`src/rtl/maze_session_if.sv`:
```
// Handshake bundle between the maze session controller and its driver/solver side.
interface maze_session_if;
    logic       go;
    logic       solver_done;
    logic       solver_fail;
    logic       solver_move;
    logic       solver_start;
    logic       solver_run;
    logic       busy;
    logic       success;
    logic       failed;
    logic       timeout;
    logic [7:0] move_count;

    modport master (
        output go, solver_done, solver_fail, solver_move,
        input  solver_start, solver_run, busy, success, failed, timeout, move_count
    );

    modport slave (
        input  go, solver_done, solver_fail, solver_move,
        output solver_start, solver_run, busy, success, failed, timeout, move_count
    );
endinterface

```
`src/rtl/maze_session_ctrl.sv`:
```
// Maze session controller: starts the solver, kicks the replay and counts replayed moves.
// Define MAZE_SESSION_TIMEOUT_EN to add a per-phase watchdog (limit TIMEOUT_CYCLES).
module maze_session_ctrl #(
    parameter logic [15:0] TIMEOUT_CYCLES = 16'd40000
) (
    input  logic          clk,
    input  logic          rst,
    maze_session_if.slave bus
);
    typedef enum logic [2:0] {
        S_IDLE,
        S_LAUNCH,
        S_SOLVE,
        S_KICK,
        S_REPLAY
    } state_e;

    state_e     state_q;
    logic       start_q;
    logic       run_q;
    logic       busy_q;
    logic       success_q;
    logic       failed_q;
    logic       first_q;
    logic [7:0] count_q;
    logic [7:0] count_d;
    logic       replay_done;
    logic       wd_trip;

    assign count_d = (count_q == 8'hFF) ? count_q : count_q + 8'd1;

    // Replay completes only on a done without a move, and never in its first cycle.
    assign replay_done = bus.solver_done & ~bus.solver_move & ~first_q;

`ifdef MAZE_SESSION_TIMEOUT_EN
    logic [15:0] wd_q;
    logic        timeout_q;
    logic        in_phase;
    logic        phase_exit;

    assign in_phase = (state_q == S_SOLVE) || (state_q == S_REPLAY);

    // NOTE: every signal driven in always_comb gets a default first, so no latch is inferred.
    always_comb begin
        phase_exit = 1'b0;
        if (state_q == S_SOLVE) begin
            phase_exit = bus.solver_fail | bus.solver_done;
        end else if (state_q == S_REPLAY) begin
            phase_exit = bus.solver_fail | replay_done;
        end
    end

    // Expiry loses to a genuine phase exit in the same cycle.
    assign wd_trip = in_phase && (wd_q == TIMEOUT_CYCLES - 16'd1) && !phase_exit;

    always_ff @(posedge clk or posedge rst) begin
        if (rst) begin
            wd_q      <= '0;
            timeout_q <= 1'b0;
        end else begin
            if (in_phase) begin
                wd_q <= wd_q + 16'd1;
            end else begin
                wd_q <= '0;
            end
            if (state_q == S_IDLE && bus.go) begin
                timeout_q <= 1'b0;
            end else if (wd_trip) begin
                timeout_q <= 1'b1;
            end
        end
    end

    assign bus.timeout = timeout_q;
`else
    logic [15:0] unused_timeout_cycles;

    assign unused_timeout_cycles = TIMEOUT_CYCLES;
    assign wd_trip               = 1'b0;
    assign bus.timeout           = 1'b0;
`endif

    // NOTE: state registers use non-blocking (<=) so every flop samples pre-edge values.
    always_ff @(posedge clk or posedge rst) begin
        if (rst) begin
            state_q   <= S_IDLE;
            start_q   <= 1'b0;
            run_q     <= 1'b0;
            busy_q    <= 1'b0;
            success_q <= 1'b0;
            failed_q  <= 1'b0;
            first_q   <= 1'b0;
            count_q   <= '0;
        end else begin
            start_q <= 1'b0;
            run_q   <= 1'b0;
            first_q <= 1'b0;
            case (state_q)
                S_IDLE: begin
                    if (bus.go) begin
                        state_q   <= S_LAUNCH;
                        start_q   <= 1'b1;
                        busy_q    <= 1'b1;
                        success_q <= 1'b0;
                        failed_q  <= 1'b0;
                        count_q   <= '0;
                    end
                end
                S_LAUNCH: state_q <= S_SOLVE;
                S_SOLVE: begin
                    if (bus.solver_fail || wd_trip) begin
                        state_q  <= S_IDLE;
                        busy_q   <= 1'b0;
                        failed_q <= 1'b1;
                    end else if (bus.solver_done) begin
                        state_q <= S_KICK;
                        run_q   <= 1'b1;
                    end
                end
                S_KICK: begin
                    state_q <= S_REPLAY;
                    first_q <= 1'b1;
                end
                S_REPLAY: begin
                    if (bus.solver_move && !bus.solver_fail) begin
                        count_q <= count_d;
                    end
                    if (bus.solver_fail || wd_trip) begin
                        state_q  <= S_IDLE;
                        busy_q   <= 1'b0;
                        failed_q <= 1'b1;
                    end else if (replay_done) begin
                        state_q   <= S_IDLE;
                        busy_q    <= 1'b0;
                        success_q <= 1'b1;
                    end
                end
                default: state_q <= S_IDLE;
            endcase
        end
    end

    assign bus.solver_start = start_q;
    assign bus.solver_run   = run_q;
    assign bus.busy         = busy_q;
    assign bus.success      = success_q;
    assign bus.failed       = failed_q;
    assign bus.move_count   = count_q;
endmodule

```
`src/flat_wrapper.sv`:
```
// flat-port wrapper written by rule: the top's interface ports become plain ports
module maze_session_ctrl_flat 
#(
    parameter logic [15:0] TIMEOUT_CYCLES = 16'd40000
)
  (clk, rst, bus_go, bus_solver_done, bus_solver_fail, bus_solver_move, bus_solver_start, bus_solver_run, bus_busy, bus_success, bus_failed, bus_timeout, bus_move_count);
  maze_session_if bus_i ();
  input  logic clk;
  input  logic rst;
  input wire logic [$bits(bus_i.go)-1:0] bus_go;
  input wire logic [$bits(bus_i.solver_done)-1:0] bus_solver_done;
  input wire logic [$bits(bus_i.solver_fail)-1:0] bus_solver_fail;
  input wire logic [$bits(bus_i.solver_move)-1:0] bus_solver_move;
  output wire logic [$bits(bus_i.solver_start)-1:0] bus_solver_start;
  output wire logic [$bits(bus_i.solver_run)-1:0] bus_solver_run;
  output wire logic [$bits(bus_i.busy)-1:0] bus_busy;
  output wire logic [$bits(bus_i.success)-1:0] bus_success;
  output wire logic [$bits(bus_i.failed)-1:0] bus_failed;
  output wire logic [$bits(bus_i.timeout)-1:0] bus_timeout;
  output wire logic [$bits(bus_i.move_count)-1:0] bus_move_count;
  assign bus_i.go = bus_go;
  assign bus_i.solver_done = bus_solver_done;
  assign bus_i.solver_fail = bus_solver_fail;
  assign bus_i.solver_move = bus_solver_move;
  assign bus_solver_start = bus_i.solver_start;
  assign bus_solver_run = bus_i.solver_run;
  assign bus_busy = bus_i.busy;
  assign bus_success = bus_i.success;
  assign bus_failed = bus_i.failed;
  assign bus_timeout = bus_i.timeout;
  assign bus_move_count = bus_i.move_count;
  maze_session_ctrl #(.TIMEOUT_CYCLES(TIMEOUT_CYCLES)) u_core (.clk(clk), .rst(rst), .bus(bus_i));
endmodule
```
`config.mk`:
```
export PLATFORM = ihp-sg13g2
export DESIGN_NAME = maze_session_ctrl_flat
export DESIGN_NICKNAME = d
export VERILOG_FILES = /design/src/rtl/maze_session_if.sv /design/src/rtl/maze_session_ctrl.sv /design/src/flat_wrapper.sv
export SDC_FILE = /design/constraint.sdc
export NUM_CORES = 1
export LEC_CHECK = 0
export BUFFER_PORTS_ARGS = -buffer_cell sg13g2_buf_4
export CAP_MARGIN = 25
export CORE_AREA = 22 22 85 88
export CTS_CLUSTER_DIAMETER = 150
export DETAILED_ROUTE_END_ITERATION = 12
export DIE_AREA = 0 0 107 110
export PLACE_DENSITY = 0.65
export SKIP_CTS_REPAIR_TIMING = 1
export SKIP_LAST_GASP = 1
export SYNTH_ARGS = -nofsm -noshare
export SYNTH_HDL_FRONTEND = slang
export SYNTH_SLANG_ARGS = --single-unit
```
`constraint.sdc`:
```
create_clock -name clk -period 2.5 [get_ports clk]
set_input_delay 0.125 -clock clk [delete_from_list [all_inputs] [get_ports clk]]
set_output_delay 0.125 -clock clk [all_outputs]
set_load 0.02 [all_outputs]
```
`ihp-sg13g2_excerpts/config.mk`:
```
# Some lines of ihp-sg13g2/config.mk
# A value set with ?= is a default, which the design's own settings replace.
export DONT_USE_CELLS += \
sg13g2_lgcp_1 \
sg13g2_sighold \
sg13g2_slgcp_1 \
sg13g2_dfrbp_2
export IO_PLACER_V ?= Metal2
export IO_PLACER_H ?= Metal3
export CORE_MARGIN ?= 17.5
export PLACE_DENSITY ?= 0.65
export MIN_ROUTING_LAYER    ?= Metal2
export MAX_ROUTING_LAYER    ?= Metal5
```
`ihp-sg13g2_excerpts/tech.lef`:
```
# Some lines of ihp-sg13g2/lef/sg13g2_tech.lef
LAYER Metal1
  TYPE ROUTING ;
  DIRECTION HORIZONTAL ;
  PITCH 0.42 ;
  WIDTH 0.16 ;
END Metal1
LAYER Metal2
  TYPE ROUTING ;
  DIRECTION VERTICAL ;
  PITCH 0.48 ;
  WIDTH 0.20 ;
END Metal2
LAYER Metal3
  TYPE ROUTING ;
  DIRECTION HORIZONTAL ;
  PITCH 0.42 ;
  WIDTH 0.20 ;
END Metal3
LAYER Metal4
  TYPE ROUTING ;
  DIRECTION VERTICAL ;
  PITCH 0.48 ;
  WIDTH 0.20 ;
END Metal4
LAYER Metal5
  TYPE ROUTING ;
  DIRECTION HORIZONTAL ;
  PITCH 0.42 ;
  WIDTH 0.20 ;
END Metal5
# Some lines of ihp-sg13g2/lef/sg13g2_stdcell.lef
SITE CoreSite
  CLASS CORE ;
  SIZE 0.48 BY 3.78 ;
END CoreSite
```
`ihp-sg13g2_excerpts/setRC.tcl`:
```
# Some lines of ihp-sg13g2/setRC.tcl
# kohm/um and pF/um, for estimates until the routed wires are extracted.
set_layer_rc -layer Metal2 -resistance 2.53519E-03 -capacitance 1.69121E-04
set_layer_rc -layer Metal3 -resistance 1.54329E-03 -capacitance 1.82832E-04
set_layer_rc -layer Metal4 -resistance 6.31424E-04 -capacitance 1.66454E-04
set_layer_rc -layer Metal5 -resistance 6.84051E-04 -capacitance 8.57431E-05
set_wire_rc -signal -resistance 2.07259E-03 -capacitance 1.73072E-04
set_wire_rc -clock -resistance 2.48603E-03 -capacitance 1.44812E-04
```
`ihp-sg13g2_excerpts/cells.lib`:
```
/* Excerpt of the cell library that the flow read, with its values unchanged. It holds, for a
   selection of cell families, the type with the most total area after synthesis of the first run.
   Some cells of the worst setup path after layout of the first run are included. Some of that
   path's arcs have their delay table, in full. Everything else is left out. */
/* ihp-sg13g2/lib/sg13g2_stdcell_typ_1p20V_25C.lib */
library (sg13g2_stdcell_typ_1p20V_25C) {
  delay_model : table_lookup;
  capacitive_load_unit (1,pf);
  leakage_power_unit : "1pW";
  time_unit : "1ns";
  voltage_unit : "1V";
  nom_temperature : 25;
  nom_voltage : 1.2;
  operating_conditions (sg13g2_stdcell_typ_1p20V_25C) {
    process : 1;
    temperature : 25;
    voltage : 1.2;
  }
  lu_table_template (TIMING_DELAY_7x7ds1) {
    variable_1 : input_net_transition;
    variable_2 : total_output_net_capacitance;
  }
  cell (sg13g2_dfrbpq_1) {
    area : 48.9888;
    cell_leakage_power : 510.516;
    pin (Q) {
      direction : "output";
      function : "IQ";
      timing () {
        related_pin : "CLK";
        timing_sense : non_unate;
        timing_type : rising_edge;
        cell_rise (TIMING_DELAY_7x7ds1) {
          index_1 ("0.0186, 0.0966, 0.174, 0.3294, 0.6408, 1.263, 2.5074");
          index_2 ("0.001, 0.0234, 0.039, 0.0648, 0.108, 0.18, 0.3");
          values ( \
            "0.156312, 0.221556, 0.264872, 0.336742, 0.456284, 0.655461, 0.98727", \
            "0.193883, 0.259702, 0.303134, 0.374646, 0.494267, 0.693571, 1.02603", \
            "0.219552, 0.28525, 0.328671, 0.400172, 0.519756, 0.718981, 1.05283", \
            "0.258003, 0.323679, 0.367198, 0.438686, 0.558207, 0.75734, 1.0894", \
            "0.313349, 0.378983, 0.422406, 0.494019, 0.613563, 0.812697, 1.14462", \
            "0.389671, 0.455303, 0.498808, 0.570266, 0.689911, 0.889149, 1.22102", \
            "0.492522, 0.55849, 0.601935, 0.673454, 0.793027, 0.992345, 1.32417" \
          );
        }
      }
    }
    pin (CLK) {
      direction : "input";
      capacitance : 0.00276968;
    }
    pin (D) {
      direction : "input";
      capacitance : 0.00141962;
    }
    pin (RESET_B) {
      direction : "input";
      capacitance : 0.00508666;
    }
    ff (IQ,IQN) {
      clear : "RESET_B'";
      clocked_on : "CLK";
      next_state : "D";
    }
  }
  cell (sg13g2_inv_1) {
    area : 5.4432;
    cell_leakage_power : 63.0032;
    pin (Y) {
      direction : "output";
      function : "!(A)";
    }
    pin (A) {
      direction : "input";
      capacitance : 0.00286745;
    }
  }
  cell (sg13g2_nand4_1) {
    area : 10.8864;
    pin (Y) {
      direction : "output";
      function : "!(A*B*C*D)";
      timing () {
        related_pin : "D";
        timing_sense : negative_unate;
        timing_type : combinational;
        cell_fall (TIMING_DELAY_7x7ds1) {
          index_1 ("0.0186, 0.0966, 0.174, 0.3294, 0.6408, 1.263, 2.5074");
          index_2 ("0.001, 0.0234, 0.039, 0.0648, 0.108, 0.18, 0.3");
          values ( \
            "0.0829563, 0.26089, 0.383439, 0.585524, 0.924268, 1.4886, 2.429", \
            "0.108794, 0.289985, 0.412895, 0.615797, 0.954387, 1.51909, 2.45905", \
            "0.1265, 0.313436, 0.436884, 0.639755, 0.978807, 1.54337, 2.48389", \
            "0.15249, 0.354015, 0.480567, 0.684932, 1.02435, 1.58912, 2.53059", \
            "0.187634, 0.422377, 0.557601, 0.77073, 1.11463, 1.68012, 2.62139", \
            "0.228723, 0.531543, 0.685669, 0.918641, 1.28188, 1.86062, 2.80524", \
            "0.284925, 0.693449, 0.885356, 1.15815, 1.56272, 2.18255, 3.1595" \
          );
        }
      }
    }
    pin (A) {
      direction : "input";
      capacitance : 0.00287103;
    }
    pin (B) {
      direction : "input";
      capacitance : 0.00301034;
    }
    pin (C) {
      direction : "input";
      capacitance : 0.00302907;
    }
    pin (D) {
      direction : "input";
      capacitance : 0.00299934;
    }
  }
  cell (sg13g2_nor2_1) {
    area : 7.2576;
    cell_leakage_power : 82.9235;
    pin (Y) {
      direction : "output";
      function : "!(A+B)";
    }
    pin (A) {
      direction : "input";
      capacitance : 0.00304068;
    }
    pin (B) {
      direction : "input";
      capacitance : 0.00291906;
    }
  }
  cell (sg13g2_o21ai_1) {
    area : 9.072;
    cell_leakage_power : 126.64;
    pin (Y) {
      direction : "output";
      function : "!((A1+A2)*B1)";
      timing () {
        related_pin : "A2";
        timing_sense : negative_unate;
        timing_type : combinational;
        cell_rise (TIMING_DELAY_7x7ds1) {
          index_1 ("0.0186, 0.0966, 0.174, 0.3294, 0.6408, 1.263, 2.5074");
          index_2 ("0.001, 0.0234, 0.039, 0.0648, 0.108, 0.18, 0.3");
          values ( \
            "0.0584838, 0.216364, 0.323736, 0.501108, 0.797254, 1.29094, 2.11355", \
            "0.0878974, 0.251992, 0.359716, 0.537206, 0.834034, 1.32767, 2.1505", \
            "0.108542, 0.286795, 0.394957, 0.572486, 0.869307, 1.3633, 2.186", \
            "0.138326, 0.351492, 0.466028, 0.646014, 0.942668, 1.43697, 2.25916", \
            "0.182284, 0.454787, 0.590403, 0.787454, 1.09313, 1.58775, 2.4096", \
            "0.246029, 0.602823, 0.773941, 1.01491, 1.36082, 1.8818, 2.7062", \
            "0.341258, 0.812032, 1.03885, 1.34698, 1.78162, 2.39048, 3.28783" \
          );
        }
      }
    }
    pin (A1) {
      direction : "input";
      capacitance : 0.00337155;
    }
    pin (A2) {
      direction : "input";
      capacitance : 0.0033406;
    }
    pin (B1) {
      direction : "input";
      capacitance : 0.00320963;
    }
  }
}
```
# Use of the excerpt's cells after synthesis of the first run
# synth_cell_usage
lib_cell,count,area_um2
dfrbpq_1,17,832.8
o21ai_1,11,99.8
inv_1,14,76.2
nor2_1,10,72.6
nand4_1,2,21.8
types not in the excerpt (17),59,571.3
total,113,1674.5

# Slew, load and delay along the final worst setup path of the first run
# Loads are pin plus wire capacitance. Wire resistance can move a delay away from a plain table lookup.
# layout_path_start
path_kind,register -> register
launch_clock_arrival_ns,0.1910
# layout_arcs
lib_cell,pins,edge_in_out,wire_delay_in_ns,input_transition_ns,output_load_pF,cell_delay_ns,t_out_ns
dfrbpq_1,CLK -> Q,rise -> rise,0.0000,0.0519,0.0309,0.2584,0.4494
nand4_1,D -> Y,rise -> fall,0.0004,0.1308,0.0275,0.3326,0.7824
nor4_2,C -> Y,fall -> rise,0.0006,0.3242,0.0087,0.2055,0.9884
o21ai_1,A2 -> Y,rise -> fall,0.0001,0.1638,0.0286,0.2159,1.2044
o21ai_1,A2 -> Y,fall -> rise,0.0004,0.1802,0.0034,0.1292,1.3339
# layout_path_end
t_arrival_ns,1.3340
required_ns,2.5646
setup_slack_ns,1.2307

==> flow_metrics.py, run 1 <==
metrics = {
    "outcome": {
        "status": "complete, no violations",
    },
    "worst_hold_path": {
        "min_from": "bus_solver_fail",
        "hp-class": "input pin to register",
    },
    "drt": {
        "wl_metal3_mm": 1.36,
        "first_pass_iters": 4,
        "drc": 0,
        "drtAntennaViolNets": 0,
        "metal2_length_mm": 1.64,
        "viasPerCell": 6.14,
        "drtIter0Drc": 56,
        "highest_layer": "Metal4",
        "postRouteWirelength_mm": 3.11,
        "vias": 853,
        "wl_per_cell_um": 22.4,
        "metal4_length_um": 105,
    },
    "placed_design": {
        "pre_cts_slack_ns": 1.25,
        "port-buffer-count": 18,
        "placed_area_mm2": 0.00194,
        "finalWeightedCongestion": 0.466,
        "dp_cells": 131,
        "dp_hpwl_mm": 2.40,
    },
    "critical_path": {
        "start_kind": "register",
        "slowest_stage": "nand4_1",
        "required_ns": 2.56,
        "crit_buf_inv": 0,
        "rr_startpoint": "u_core.bus.move_count[0]$_DFFE_PP0P_",
        "cpMostUsedCell": "o21ai_1",
        "crit_chain": "nand4_1 > nor4_2 > o21ai_1 > o21ai_1",
        "cpPeakStageDelay_ns": 0.33,
        "crit_family": "simple AND/OR/NAND/NOR gates",
        "critPathCaptureType": "register",
        "arrival_ns": 1.33,
        "critPathLaunch": "u_core.bus.move_count[0]$_DFFE_PP0P_",
        "path_class": "register to register",
        "cp_max_fo": 7,
    },
    "timing": {
        "relSlewSlack_pct": 87.0,
        "setup_violations": 0,
        "min_period_ns": 1.27,
        "fin_skew_ns": 0.0133,
        "fmax_mhz": 788,
        "whs_ns": 0.138,
        "tightest_slew_ns": 0.326,
        "drv_fanout": 0,
        "rsz0062_at_grt": "no",
        "fin_ws_ns": 1.23,
        "fin_crit_sh_pct": 50.8,
        "final.setup.tns_ns": 0,
        "drv_slew": 0,
        "final_hold_viol_count": 0,
    },
    "cts": {
        "clkTransAtPathRegs_ns": 0.07,
        "cts_tree": "built",
        "numClockSinks": 17,
        "cts_max_path_buffers": 2,
        "cts_buffers": 5,
        "cts_root_buffer": "buf_2",
        "h-tree-depth": 2,
        "clk_latency_ns": 0.20,
    },
    "floorplan": {
        "die_h_um": 110,
        "n_tap_cell": 0,
        "io_pins": 20,
        "die_area_mm2": 0.0118,
        "core.rowCount": 17,
        "chipWidth_um": 107,
        "coreArea_mm2": 0.00404,
        "start_util_pct": 41.4,
    },
    "grt": {
        "antenna_found_initial": 0,
        "overflow": 0,
        "grt_pass1_wl_mm": 5.05,
        "grt_pass1_vias": 830,
        "track_usage_pct": 4.07,
        "grt_max_degree": 9,
    },
    "layout": {
        "layout.nets": 144,
        "drive_gt1_share_pct": 18.0,
        "diodes": 0,
        "final_cell_area_mm2": 0.00200,
        "final_cells": 139,
        "syn2layout_area_growth_pct": 19.3,
    },
    "synthesis": {
        "yosysSeqAreaShare_pct": 49.7,
        "yosysWarningCount": 1,
        "syn_avg_cell_area_um2": 14.8,
        "syn_inst": 113,
        "synth_area_mm2": 0.00167,
        "synth_nets": 119,
        "yosysUniqueCellTypes": 22,
        "yosys_register_bits": 17,
    },
    "pwr": {
        "leakagePower_uw": 0.135,
        "vdd_ir_drop_max_mv": 1.89,
        "power_density_mw_per_mm2": 385,
    },
    "job": {
        "cap_violations": 0,
    },
}
## per-stage QoR
step	total power, uW	util (%)
2_1_floorplan	589	-
3_3_place_gp	661	47.9
3_5_place_dp	664	47.9
4_1_cts	771	49.4
5_1_grt	809	49.4
6_report	769	49.4
## kinds of logic after synthesis
family	Yosys count	synth area share [%]
other	1	0.433
flip-flops	17	49.7
buffers and inverters	17	5.85
AO/OA/AOI/OAI	24	14.0
AND/OR/NAND/NOR	54	30.0
## state kept, by name (all words and copies together) (netlist names)
name and count:
u_core.bus.busy 1, u_core.bus.failed 1, u_core.bus.move_count 8, u_core.bus.solver_run 1, u_core.bus.solver_start 1, u_core.bus.success 1, u_core.first_q 1, u_core.state_q 3
## synthesized netlist by cell type
| library cell | count | area share (%) |
|---|---|---|
| inv_1 | 14 | 4.6 |
| a221oi_1 | 1 | 0.87 |
| nand3_1 | 4 | 2.2 |
| and4_1 | 1 | 0.87 |
| nor2_1 | 10 | 4.3 |
| nor3_1 | 7 | 3.8 |
| tielo | 1 | 0.43 |
| nand2_1 | 8 | 3.5 |
| dfrbpq_1 | 17 | 50 |
| nand4_1 | 2 | 1.3 |
| and2_1 | 5 | 2.7 |
| a22oi_1 | 6 | 3.9 |
| a21oi_1 | 6 | 3.3 |
| nand3b_1 | 3 | 2.3 |
| nand2b_1 | 2 | 1.1 |
| buf_1 | 3 | 1.3 |
| and3_1 | 3 | 2.3 |
| nor4_2 | 1 | 1.3 |
| nor2b_1 | 2 | 1.1 |
| or2_2 | 1 | 0.65 |
| o21ai_1 | 11 | 6.0 |
| or2_1 | 5 | 2.7 |
## cell type report
cell class              count  area (um^2)
multi-input cells          78          737
clock buffers               5         45.4
fillers                   252         2040
clock inverters             3         16.3
flip-flops and latches     17          833
inverters                  14         76.2
tie cells                   1         7.26
repair buffers             21          283
## placed cells by master (no fill, tap or decap)
master,count
a21oi_1,6
a221oi_1,1
a22oi_1,6
and2_1,5
and3_1,3
and4_1,1
buf_1,3
buf_2,5
buf_4,18
dfrbpq_1,17
inv_1,17
nand2_1,8
nand2b_1,2
nand3_1,4
nand3b_1,3
nand4_1,2
nor2_1,10
nor2b_1,2
nor3_1,7
nor4_2,1
o21ai_1,11
or2_1,5
or2_2,1
tielo,1
## path summary, 6_finish.rpt
check / to / slack (ns) / depth (start not counted)
max: u_core.bus.move_count[3]$_DFFE_PP0P_ / 1.23 / 4
min: u_core.bus.solver_run$_DFF_PP0_ / 0.14 / 3
max reg2reg: u_core.bus.move_count[3]$_DFFE_PP0P_ / 1.23 / 4
min reg2reg: u_core.bus.success$_DFFE_PP0P_ / 0.30 / 2
max in group asynchronous: u_core.bus.move_count[0]$_DFFE_PP0P_ / 2.04 / 3
min in group asynchronous: u_core.bus.solver_run$_DFF_PP0_ / 0.18 / 2
## power breakdown
group,internal [uW],switching (uW),total (uW)
clock network,43.4,69.0,113
logic,78.5,104,183
registers,440,34.4,474
total,562,207,769
## routing by layer
metal	track usage [%]	vias to the layer above
Metal3	6.72	27
Metal4	0	0
Metal2	9.89	378
Metal1	-	448
Metal5	0	-
## worst register-to-register path, stage by stage, from the launching register on
cell and delay, ns:
dfrbpq_1 0.26, nand4_1 0.33, nor4_2 0.21, o21ai_1 0.22, o21ai_1 0.13
Note: power is estimated with default switching activity, not from simulation.
==> run 2: changes to the inputs <==
- clock period: 2.5 -> 1.2 ns (I/O delays scaled with it)
==> run 2 against run 1 <==
Worst hold slack got worse by 0.059 ns. Register-to-register slack got worse by 1.1 ns. Clock-buffer cell count unchanged. Highest routed layer unchanged. Worst setup slack worse by 1.1 ns. Wire length is 8.1% higher. Critical path type unchanged. Core utilization is 1.6 points higher. Largest cell class unchanged.
==> flow_metrics.py, run 2 (synthesis gave the netlist of run 1 again) <==
metrics = {
    "drt": {
        "wl_per_cell_um": 22.9,
        "drtIter0Drc": 33,
        "drc": 0,
        "postRouteWirelength_mm": 3.36,
        "drtAntennaViolNets": 0,
        "viasPerCell": 5.86,
        "first_pass_iters": 4,
        "vias": 861,
    },
    "floorplan": {
        "coreArea_mm2": 0.00404,
        "core.rowCount": 17,
        "io_pins": 20,
        "n_tap_cell": 0,
        "start_util_pct": 41.4,
        "chipWidth_um": 107,
        "die_h_um": 110,
        "die_area_mm2": 0.0118,
    },
    "timing": {
        "final.setup.tns_ns": 0,
        "min_period_ns": 1.07,
        "drv_slew": 0,
        "tightest_slew_ns": 0.251,
        "fin_ws_ns": 0.126,
        "rsz0062_at_grt": "no",
        "drv_fanout": 0,
        "fin_crit_sh_pct": 89.5,
        "final_hold_viol_count": 0,
        "relSlewSlack_pct": 90.0,
        "fin_skew_ns": 0.00642,
        "fmax_mhz": 931,
        "setup_violations": 0,
    },
    "layout": {
        "final_cells": 147,
        "layout.nets": 152,
        "final_cell_area_mm2": 0.00206,
        "drive_gt1_share_pct": 17.7,
        "diodes": 0,
        "syn2layout_area_growth_pct": 23.2,
        "final_common_cell": "buf_4",
        "largest_reg_flops": 8,
        "final_cell_mix": "buf_4 (19), inv_1 (17), dfrbpq_1 (17)",
    },
    "critical_path": {
        "required_ns": 1.26,
        "arrival_ns": 1.14,
        "path_class": "register to register",
        "critPathCaptureType": "register",
        "start_kind": "register",
        "cp_max_fo": 6,
    },
    "grt": {
        "track_usage_pct": 4.47,
        "grt_max_degree": 9,
        "overflow": 0,
        "antenna_found_initial": 0,
        "grt_pass1_vias": 925,
        "grt_pass1_wl_mm": 5.47,
    },
    "cts": {
        "clkTransAtPathRegs_ns": 0.06,
        "clk_latency_ns": 0.20,
        "h-tree-depth": 2,
        "cts_root_buffer": "buf_2",
        "cts_max_path_buffers": 2,
        "cts_tree": "built",
        "cts_buffers": 5,
        "numClockSinks": 17,
    },
    "placed_design": {
        "dp_cells": 138,
        "dp_hpwl_mm": 2.59,
        "placed_area_mm2": 0.00199,
        "pre_cts_slack_ns": 0.0764,
        "finalWeightedCongestion": 0.466,
        "port-buffer-count": 18,
    },
    "pwr": {
        "power_density_mw_per_mm2": 799,
        "leakagePower_uw": 0.135,
        "vdd_ir_drop_max_mv": 4.01,
    },
    "worst_hold_path": {
        "hp-class": "input pin to async pin",
    },
    "outcome": {
        "status": "complete, no violations",
    },
    "job": {
        "cap_violations": 0,
    },
}
[run 2: cell types whose count changed in the layout (fill, tap and decap cells not counted)]
cell	delta
buf_4	+1
buf_1	+7
[run 2: routing by layer]
metal / vias up / GRT usage (%) / wire (um)
Metal5: - / 0 / 0
Metal4: 0 / 0 / 44
Metal3: 8 / 7.17 / 1430
Metal2: 388 / 11.2 / 1890
Metal1: 465 / - / -
[run 2: power by group]
part	internal [uW]	total [uW]	switching, uW
logic	193	449	256
clock network	90.5	235	144
registers	916	964	48.9
[run 2: worst paths after layout]
path / startpoint / to / slack (ns) / cells after the start
min in group clk: bus_solver_fail / u_core.bus.solver_run$_DFF_PP0_ / 0.09 / 3
setup reg to reg: u_core.bus.move_count[1]$_DFFE_PP0P_ / u_core.bus.move_count[2]$_DFFE_PP0P_ / 0.13 / 5
max in group asynchronous: rst / u_core.bus.move_count[3]$_DFFE_PP0P_ / 0.82 / 3
hold / removal: rst / u_core.bus.solver_run$_DFF_PP0_ / 0.08 / 2
hold reg to reg: u_core.bus.failed$_DFFE_PP0P_ / u_core.bus.failed$_DFFE_PP0P_ / 0.31 / 2
setup / recovery: u_core.bus.move_count[1]$_DFFE_PP0P_ / u_core.bus.move_count[2]$_DFFE_PP0P_ / 0.13 / 5
[run 2: through the flow]
stage / util [%] / hold slack [ns] / power, uW
3_5_place_dp: 49.2 / 0.281 / 1410
5_1_grt: 51.1 / 0.0501 / 1730
6_report: 51.1 / 0.0789 / 1650
2_1_floorplan: - / 0.192 / 1230
4_1_cts: 50.7 / 0.0740 / 1650
3_3_place_gp: 49.2 / 0.276 / 1410
[run 2: final cells by class]
type / count / area (um^2)
Multi-Input combinational cell: 78 / 737
Clock inverter: 3 / 16.3
Fill cell: 229 / 1980
Timing Repair Buffer: 29 / 348
Sequential cell: 17 / 833
Inverter: 14 / 76.2
Clock buffer: 5 / 45.4
Tie cell: 1 / 7.26
[run 2: critical path: stages, from the launching register on]
cell and delay (ns):
dfrbpq_1 0.25, nand4_1 0.22, nor4_2 0.18, o21ai_1 0.10, buf_4 0.10, o21ai_1 0.09
==> run 3: changes to the inputs <==
- CORE_AREA: 22 22 85 88 -> unset
- CORE_MARGIN: unset -> 22
- CORE_UTILIZATION: unset -> 40
- DIE_AREA: 0 0 107 110 -> unset
- PLACE_DENSITY: 0.65 -> unset
- RECOVER_POWER: unset -> 100
==> run 3 against run 2 <==
Clock-buffer cell count did not move. Sequential share of layout area grew 2.2 points. Register-to-register slack worse by 0.02 ns. Sequential power increased by 0.9%. Power decreased by 3.3%. Clock skew grew 0.0060 ns. Largest power group unchanged. Worst hold slack improved by 0.022 ns. Critical path depth stayed put. Combinational power down 11%. Die area rose by 0.40%.
==> flow_metrics.py, run 3 (synthesis gave the netlist of run 1 again) <==
metrics = {
    "critical_path": {
        "cpMostUsedCell": "o21ai_1",
        "path_class": "register to register",
        "cpPeakStageDelay_ns": 0.25,
        "arrival_ns": 1.15,
        "start_kind": "register",
        "rr_worst_depth": 5,
        "crit_chain": "nand4_1 > nor4_2 > o21ai_1 > buf_1 > o21ai_1",
        "required_ns": 1.26,
        "slowest_stage": "dfrbpq_1",
        "cp_max_fo": 6,
        "critPathCaptureType": "register",
    },
    "drt": {
        "drc": 0,
        "postRouteWirelength_mm": 3.30,
        "metal2_length_mm": 1.64,
        "first_pass_iters": 4,
        "viasPerCell": 6.05,
        "wl_per_cell_um": 22.6,
        "vias": 884,
        "drtAntennaViolNets": 0,
        "wl_metal3_mm": 1.56,
        "metal4_length_um": 95,
        "highest_layer": "Metal4",
        "drtIter0Drc": 45,
    },
    "cts": {
        "numClockSinks": 17,
        "cts_root_buffer": "buf_2",
        "h-tree-depth": 2,
        "cts_max_path_buffers": 2,
        "clkTransAtPathRegs_ns": 0.06,
        "clk_latency_ns": 0.19,
        "cts_buffers": 5,
        "cts_tree": "built",
    },
    "worst_hold_path": {
        "hp-class": "input pin to register",
        "hold_depth": 3,
    },
    "timing": {
        "final_hold_viol_count": 0,
        "min_period_ns": 1.09,
        "fin_skew_ns": 0.0125,
        "fin_ws_ns": 0.106,
        "fmax_mhz": 914,
        "final.setup.tns_ns": 0,
        "relSlewSlack_pct": 89.3,
        "drv_fanout": 0,
        "tightest_slew_ns": 0.267,
        "setup_violations": 0,
        "fin_crit_sh_pct": 91.2,
        "drv_slew": 0,
    },
    "floorplan": {
        "core.rowCount": 16,
        "die_area_mm2": 0.0118,
        "io_pins": 20,
        "die_h_um": 109,
        "start_util_pct": 43.1,
        "chipWidth_um": 109,
        "coreArea_mm2": 0.00389,
        "n_tap_cell": 0,
    },
    "layout": {
        "diodes": 0,
        "final_common_cell": "buf_1",
        "syn2layout_area_growth_pct": 16.7,
        "final_cell_mix": "buf_1 (23), inv_1 (17), dfrbpq_1 (17)",
        "drive_gt1_share_pct": 7.53,
        "largest_reg_flops": 8,
        "final_cell_area_mm2": 0.00195,
        "layout.nets": 151,
    },
    "grt": {
        "grt_pass1_wl_mm": 5.19,
        "overflow": 0,
        "antenna_found_initial": 0,
        "track_usage_pct": 3.97,
        "grt_pass1_vias": 864,
        "grt_max_degree": 9,
    },
    "placed_design": {
        "port-buffer-count": 18,
        "placed_area_mm2": 0.00197,
        "finalWeightedCongestion": 0.497,
        "pre_cts_slack_ns": 0.111,
        "dp_hpwl_mm": 2.52,
    },
    "pwr": {
        "power_density_mw_per_mm2": 816,
        "vdd_ir_drop_max_mv": 3.53,
        "leakagePower_uw": 0.126,
        "p_total_uw": 1590,
    },
    "outcome": {
        "status": "complete, no violations",
    },
    "job": {
        "cap_violations": 0,
    },
}
run 3: changes by cell type in the layout (fill, tap and decap cells not counted):
cell           before  now
buf_1              10   23
buf_4              19    4
dlygate4sd2_1       0    1
run 3: final cells by class:
| cell class | count | area (um^2) |
|---|---|---|
| sequential | 17 | 833 |
| inverter | 14 | 76.2 |
| timing repair buffer | 28 | 240 |
| clock buffer | 5 | 45.4 |
| multi-input combinational | 78 | 737 |
| clock inverter | 3 | 16.3 |
| fill | 245 | 1940 |
| tie | 1 | 7.26 |
run 3: where the power goes:
group | internal [uW] | switching, uW | total [uW]
logic | 148 | 250 | 398
registers | 916 | 57.2 | 973
clock network | 90.4 | 133 | 223
run 3: worst max-delay path, delay by kind of cell, from the launching register on:
family | cells | cell delay, ns
flip-flops | 1 | 0.25
buffers and inverters | 1 | 0.11
AND/OR/NAND/NOR | 2 | 0.38
AO/OA/AOI/OAI | 2 | 0.24
run 3: metal layers:
metal,GRT usage (%),vias up
Metal1,-,458
Metal2,10.2,400
Metal3,6.21,26
Metal4,0,0
Metal5,0,-
run 3: worst paths after layout:
| path | slack (ns) | startpoint | to |
|---|---|---|---|
| min in group asynchronous | 0.24 | rst | u_core.bus.solver_start$_DFF_PP0_ |
| worst max-delay path | 0.11 | u_core.bus.move_count[1]$_DFFE_PP0P_ | u_core.bus.move_count[5]$_DFFE_PP0P_ |
| worst min register to register | 0.30 | u_core.bus.success$_DFFE_PP0P_ | u_core.bus.success$_DFFE_PP0P_ |
| worst max register to register | 0.11 | u_core.bus.move_count[1]$_DFFE_PP0P_ | u_core.bus.move_count[5]$_DFFE_PP0P_ |
| worst min-delay path | 0.10 | bus_solver_fail | u_core.bus.solver_run$_DFF_PP0_ |
| max in group asynchronous | 0.68 | rst | u_core.state_q[0]$_DFFE_PP0P_ |
run 3: per-stage QoR:
stage | std cells | util [%] | hold slack (ns)
floorplan | 113 | - | 0.192
global route | 146 | 50.2 | 0.0889
CTS | 144 | 52.3 | 0.0896
detailed placement | 136 | 50.7 | 0.280
finish | 146 | 50.2 | 0.101
global placement | 136 | 50.7 | 0.282
